`src/rtl/inst_fetch_unit_if.sv`:
```
// Fetch-stage bus bundle: instruction-memory req/ack, redirect from execute, decode handshake.
// No logic; the fetch unit connects through the master modport, its environment through slave.
// Ports: IMemReq/IMemAddr/IMemAck/IMemRdata, Redirect/RedirectPC, InstValid/InstReady/InstCode/InstPC.
interface inst_fetch_unit_if;
   logic        IMemReq;
   logic [31:0] IMemAddr;
   logic        IMemAck;
   logic [31:0] IMemRdata;
   logic        Redirect;
   logic [31:0] RedirectPC;
   logic        InstValid;
   logic        InstReady;
   logic [31:0] InstCode;
   logic [31:0] InstPC;

   modport master (
      output IMemReq, IMemAddr, InstValid, InstCode, InstPC,
      input  IMemAck, IMemRdata, Redirect, RedirectPC, InstReady
   );

   modport slave (
      input  IMemReq, IMemAddr, InstValid, InstCode, InstPC,
      output IMemAck, IMemRdata, Redirect, RedirectPC, InstReady
   );
endinterface

```
`src/rtl/inst_fetch_unit.sv`:
```
// Instruction fetch: owns the PC, fetches words over req/ack, and buffers them in a 2-entry queue.
// Latency: a word acked on edge N is presented on InstCode/InstPC from N+1 if the queue was empty.
// Backpressure: a new request is issued only when the queue has room; the head holds while !InstReady.
// Ports: Clk, ResetN (async active-low); bus.master carries the imem, redirect and decode signals.
module inst_fetch_unit #(
   parameter logic [31:0] RESET_PC = 32'h0000_0000,
   parameter logic [31:0] NOP_INST = 32'h0000_0013
) (
   input logic              Clk,
   input logic              ResetN,
   inst_fetch_unit_if.master bus
);

   typedef enum logic [1:0] {IDLE, FETCH, DROP} state_t;

   state_t      state_q, state_d;
   logic        req_q;
   logic [31:0] pc_q, pc_d;
   logic [31:0] addr_q, addr_d;
   logic [31:0] code_q [2];
   logic [31:0] ipc_q  [2];
   logic        rd_ptr_q, wr_ptr_q;
   logic [1:0]  count_q, count_d, count_after;
   logic        ack, push, pop, room;
   logic [31:0] target;
   logic        unused_low_bits;

   // Low target bits are architecturally ignored.
   assign target          = {bus.RedirectPC[31:2], 2'b00};
   assign unused_low_bits = ^bus.RedirectPC[1:0];

   assign ack  = req_q && bus.IMemAck;
   // A redirect kills both the returning word and the decode-side pop.
   assign push = (state_q == FETCH) && ack && !bus.Redirect;
   assign pop  = (count_q != 2'd0) && bus.InstReady && !bus.Redirect;

   assign count_after = count_q + {1'b0, push} - {1'b0, pop};
   assign room        = (count_after < 2'd2);
   assign count_d     = bus.Redirect ? 2'd0 : count_after;

   always_comb begin
      state_d = state_q;
      pc_d    = pc_q;
      case (state_q)
         IDLE: begin
            if (bus.Redirect) begin
               pc_d    = target;
               state_d = FETCH;
            end else if (room) begin
               state_d = FETCH;
            end
         end
         FETCH: begin
            if (bus.Redirect) begin
               pc_d    = target;
               // Without the ack the memory is still busy with the old address.
               state_d = ack ? FETCH : DROP;
            end else if (ack) begin
               pc_d    = addr_q + 32'd4;
               state_d = room ? FETCH : IDLE;
            end
         end
         DROP: begin
            if (bus.Redirect) pc_d = target;
            if (ack)          state_d = FETCH;
         end
         default: state_d = IDLE;
      endcase
      // The address may only move once the outstanding request has completed.
      addr_d = (state_d == DROP) ? addr_q : pc_d;
   end

   always_ff @(posedge Clk or negedge ResetN) begin
      if (!ResetN) begin
         state_q  <= IDLE;
         req_q    <= 1'b0;
         pc_q     <= RESET_PC;
         addr_q   <= RESET_PC;
         count_q  <= 2'd0;
         rd_ptr_q <= 1'b0;
         wr_ptr_q <= 1'b0;
         for (int i = 0; i < 2; i++) begin
            code_q[i] <= NOP_INST;
            ipc_q[i]  <= 32'h0;
         end
      end else begin
         state_q <= state_d;
         req_q   <= (state_d != IDLE);
         pc_q    <= pc_d;
         addr_q  <= addr_d;
         count_q <= count_d;
         if (bus.Redirect) begin
            rd_ptr_q <= 1'b0;
            wr_ptr_q <= 1'b0;
         end else begin
            if (push) begin
               code_q[wr_ptr_q] <= bus.IMemRdata;
               ipc_q[wr_ptr_q]  <= addr_q;
               wr_ptr_q         <= ~wr_ptr_q;
            end
            if (pop) rd_ptr_q <= ~rd_ptr_q;
         end
      end
   end

   assign bus.IMemReq   = req_q;
   assign bus.IMemAddr  = addr_q;
   assign bus.InstValid = (count_q != 2'd0);
   // An empty queue shows a NOP so decode never sees a flushed word.
   assign bus.InstCode  = bus.InstValid ? code_q[rd_ptr_q] : NOP_INST;
   assign bus.InstPC    = bus.InstValid ? ipc_q[rd_ptr_q]  : 32'h0;

endmodule
```
`src/flat_wrapper.sv`:
```
// flat-port wrapper written by rule: the top's interface ports become plain ports
module inst_fetch_unit_flat 
#(
   parameter logic [31:0] RESET_PC = 32'h0000_0000,
   parameter logic [31:0] NOP_INST = 32'h0000_0013
)
  (Clk, ResetN, bus_IMemReq, bus_IMemAddr, bus_InstValid, bus_InstCode, bus_InstPC, bus_IMemAck, bus_IMemRdata, bus_Redirect, bus_RedirectPC, bus_InstReady);
  inst_fetch_unit_if bus_i ();
  input logic Clk;
  input logic ResetN;
  output wire logic [$bits(bus_i.IMemReq)-1:0] bus_IMemReq;
  output wire logic [$bits(bus_i.IMemAddr)-1:0] bus_IMemAddr;
  output wire logic [$bits(bus_i.InstValid)-1:0] bus_InstValid;
  output wire logic [$bits(bus_i.InstCode)-1:0] bus_InstCode;
  output wire logic [$bits(bus_i.InstPC)-1:0] bus_InstPC;
  input wire logic [$bits(bus_i.IMemAck)-1:0] bus_IMemAck;
  input wire logic [$bits(bus_i.IMemRdata)-1:0] bus_IMemRdata;
  input wire logic [$bits(bus_i.Redirect)-1:0] bus_Redirect;
  input wire logic [$bits(bus_i.RedirectPC)-1:0] bus_RedirectPC;
  input wire logic [$bits(bus_i.InstReady)-1:0] bus_InstReady;
  assign bus_IMemReq = bus_i.IMemReq;
  assign bus_IMemAddr = bus_i.IMemAddr;
  assign bus_InstValid = bus_i.InstValid;
  assign bus_InstCode = bus_i.InstCode;
  assign bus_InstPC = bus_i.InstPC;
  assign bus_i.IMemAck = bus_IMemAck;
  assign bus_i.IMemRdata = bus_IMemRdata;
  assign bus_i.Redirect = bus_Redirect;
  assign bus_i.RedirectPC = bus_RedirectPC;
  assign bus_i.InstReady = bus_InstReady;
  inst_fetch_unit #(.RESET_PC(RESET_PC), .NOP_INST(NOP_INST)) u_core (.Clk(Clk), .ResetN(ResetN), .bus(bus_i));
endmodule
```
`config.mk`:
```
export PLATFORM = ihp-sg13g2
export DESIGN_NAME = inst_fetch_unit_flat
export DESIGN_NICKNAME = d
export VERILOG_FILES = /design/src/rtl/inst_fetch_unit_if.sv /design/src/rtl/inst_fetch_unit.sv /design/src/flat_wrapper.sv
export SDC_FILE = /design/constraint.sdc
export NUM_CORES = 1
export LEC_CHECK = 0
export ABC_AREA = 1
export BUFFER_PORTS_ARGS = -buffer_cell sg13g2_buf_2
export CORE_ASPECT_RATIO = 0.9
export CORE_MARGIN = 25
export CORE_UTILIZATION = 45
export CTS_BUF_LIST = sg13g2_buf_16
export CTS_CLUSTER_SIZE = 5
export DETAILED_ROUTE_END_ITERATION = 12
export GPL_TIMING_DRIVEN = 0
export HOLD_SLACK_MARGIN = 0.06
export MAX_ROUTING_LAYER = Metal4
export PLACE_DENSITY = 0.67
export SETUP_SLACK_MARGIN = 0.5
export SLEW_MARGIN = 10
export SYNTH_ARGS = -nofsm -noshare
export SYNTH_HDL_FRONTEND = slang
export SYNTH_SLANG_ARGS = --single-unit
export TNS_END_PERCENT = 20
```
`constraint.sdc`:
```
create_clock -name Clk -period 2.52 [get_ports Clk]
set_input_delay 0.504 -clock Clk [delete_from_list [all_inputs] [get_ports Clk]]
set_output_delay 0.504 -clock Clk [all_outputs]
set_load 0.02 [all_outputs]
```
==> results by group <==
Power
  • PD cells: 604 nW/µm²
  • Int Power: 10400 µW
  • Sw frac: 28.1%
  • Clock Power Share: 27.5%
  • Leak Pwr: 1.11 µW
  • Combinational share of power: 26.1%
  • Peak supply drop: 8.49 mV
  • Power share of the sequential group: 46.3%
  • NetSw: 4050 µW

Finish
  • Synth-to-Final Area Change: 32.3%
  • Diode count: 0
  • Nets: 1726
  • Commonest cells after routing, fill and taps aside: 277 x o21ai_1, 253 x buf_1, 245 x nand2_1
  • Finished Layout Cells: 1662
  • Filler instances: 2076
  • Multi-input gate area: 6840 µm²
  • Commonest non-fill, non-tap cell in the layout: o21ai_1
  • FF+latch area: 9760 µm²
  • Fraction of layout cells with a size suffix above 1: 19.8%

Yosys
  • Mapped Cells: 1214
  • Top FF cell, synth: dfrbpq_1
  • Post-synthesis register bit count: 199
  • Seq/Total Area, Yosys: 54.1%
  • Mapped Avg Cell Area: 14.9 µm²
  • Synthesized Nets: 1283
  • Yosys warning count: 1
  • Yosys cell types: 25
  • Cell Area, Synth: 18000 µm²

Detailed routing
  • Antenna viol nets, final: 0
  • DR vias: 10100
  • Initial DRT Pass Iterations: 5
  • WL/cell: 30.5 µm
  • Detailed router's first-iteration violation count: 596
  • DRC: 0
  • Avg Vias per Cell: 6.05
  • Post-Route WL: 50700 µm

Critical path
  • Largest stage delay, worst path: 0.19 ns
  • Slowest cell on crit path: dfrbpq_2
  • Worst-path fanout max: 2
  • CP arrival: 2.93 ns
  • CP Capture Type: register
  • Kind of critical path: register to register
  • CP dominant cell by count: buf_1
  • Worst EP required: 2.67 ns
  • CP Launch Type: register

Clock network
  • Worst-Skew Late Latency: 0.29 ns
  • CTS Root Cell: buf_16
  • Clock-pin slew on the worst setup and hold paths: 0.02 ns
  • Max Root-Sink Buffers: 3
  • CTS tree: built
  • Clock sink total: 199
  • H-tree depth: 5
  • Num CTS Buffers: 49

Floorplan
  • Ports: 167
  • Core area: 38900 µm²
  • Num tapcells: 0
  • Width of the chip: 261 µm
  • Std cell rows: 49
  • Die area: 62600 µm²
  • Initial Utilization: 46.3%
  • Overall die height: 240 µm

Global routing
  • Total Routing Usage GR: 14.3%
  • Metal4 Usage GRT: 0.419%
  • Global route hottest layer: Metal2
  • Metal3 Use GR: 16.4%
  • Largest net degree at the start of global routing: 17
  • GRT Residual Overflow: 0
  • Initial antenna violation count: 0
  • First-pass GRT wire length: 74000 µm
  • Metal2 GRT Util: 25.4%
  • Number of global-route vias before repair: 10100

Placement
  • Port Buffer Count: 163
  • DP HPWL: 37000 µm
  • RePlAce Congestion: 0.696
  • Placed insts: 1487

STA
  • Setup ws final: -0.259 ns
  • Final hold viol count: 0
  • Worst Hold Slack: 0.286 ns
  • Final period util: 110%
  • Max-fanout violation count: 1
  • TNS Setup: -2.59 ns
  • Slew margin rel.: 85.4%
  • RSZ-0062 raised after global routing: yes
  • Period minus WS final: 2.78 ns
  • Fin Clk Skew: 0.00439 ns
  • Max Slew Vio Count: 0
  • Final setup viols: 28
  • Fmax: 360 MHz
  • Slew @ Worst Pin: 0.367 ns

Hold path
  • Worst Hold Class: register to register

Outcome
  • Status: finished, violations left
  • Failing checks: fanout limit, setup timing

Run
  • Max-cap violations: 0
critical path: cells and delay by family, from the launching register on:
family	cells	cell delay, ns
compound gates	4	0.28
flops	1	0.19
simple gates	5	0.39
buf+inv	26	1.81
cell type report:
type / count / share of cell area, %
multi-input combinational: 774 / 28.7
clock inverter: 7 / 0.160
clock buffer: 49 / 9.32
buffer: 75 / 2.70
inverter: 166 / 3.96
timing repair buffer: 392 / 14.3
sequential: 199 / 40.9
what timing repair did:
| action | in CTS | in global routing |
|---|---|---|
| setup buffers | 103 | 16 |
| hold buffers | 0 | 0 |
| pin swaps | 15 | 32 |
| gates resized for setup | 26 | 70 |
| setup endpoints to repair | 202 | 219 |
per-stage QoR:
stage          setup slack, ns  total power [µW]  util (%)  area (µm²)
6_report                -0.259             14400      61.3       23900
3_5_place_dp            -0.384             10200      52.2       20300
4_1_cts                 0.0227             14200      60.2       23400
3_3_place_gp            -0.719              9920      50.1       19500
2_1_floorplan            0.177              8690         -       18000
5_1_grt                 -0.499             15000      61.3       23900
path summary, 6_finish.rpt:
kind	startpoint	endpoint	slack, ns	depth (start not counted)
hold / removal	u_core.code_q[30]	u_core.code_q[30]	0.29	2
setup reg to reg	u_core.bus.IMemAddr[2]	u_core.bus.IMemAddr[6]	-0.26	35
min in group asynchronous	ResetN	u_core.ipc_q[9]	0.74	3
hold reg to reg	u_core.code_q[30]	u_core.code_q[30]	0.29	2
setup / recovery	u_core.bus.IMemAddr[2]	u_core.bus.IMemAddr[6]	-0.26	35
max in group asynchronous	ResetN	u_core.bus.IMemAddr[3]	0.99	6
flip-flops by register name, summed over array words and instances, names as in the netlist:
name                 flops
u_core.code_q           64
u_core.ipc_q            64
u_core.bus.IMemAddr     32
u_core.pc_q             32
u_core.count_q           2
u_core.state_q           2
u_core.bus.IMemReq       1
u_core.rd_ptr_q          1
u_core.wr_ptr_q          1
cells in the mapped netlist (all sizes together), types with 4 or more instances:
master | count | area share [%]
a21oi | 96 | 4.8
a22oi | 9 | 0.54
and2 | 4 | 0.20
buf | 75 | 3.5
dfrbpq | 199 | 54
inv | 166 | 5.2
nand2 | 267 | 11
nand2b | 11 | 0.55
nand3 | 17 | 0.86
nand3b | 14 | 0.99
nand4 | 5 | 0.30
nor2 | 27 | 1.1
nor2b | 24 | 1.2
nor3 | 10 | 0.70
o21ai | 277 | 14
xnor2 | 9 | 0.72
layer usage:
metal | wire, µm | vias up
Metal4 | 2470 | 0
Metal5 | 0 | -
Metal3 | 22500 | 366
Metal1 | - | 5000
Metal2 | 25700 | 4687
kinds of logic after synthesis:
kind of cell / Yosys count / synth area share [%]
compound gates: 386 / 19.6
simple gates: 379 / 16.8
buf+inv: 241 / 8.74
flops: 199 / 54.1
xor+xnor: 9 / 0.725
power by group through the flow:
| stage | Combinational (µW) | Clock, µW | Sequential, µW |
|---|---|---|---|
| floorplan | 2010 | 0 | 6680 |
| global placement | 3240 | 0 | 6670 |
| detailed placement | 3470 | 0 | 6680 |
| CTS | 3610 | 3980 | 6650 |
| global route | 4170 | 4110 | 6750 |
| finish | 3770 | 3970 | 6670 |
(Power assumes the default switching activity.)
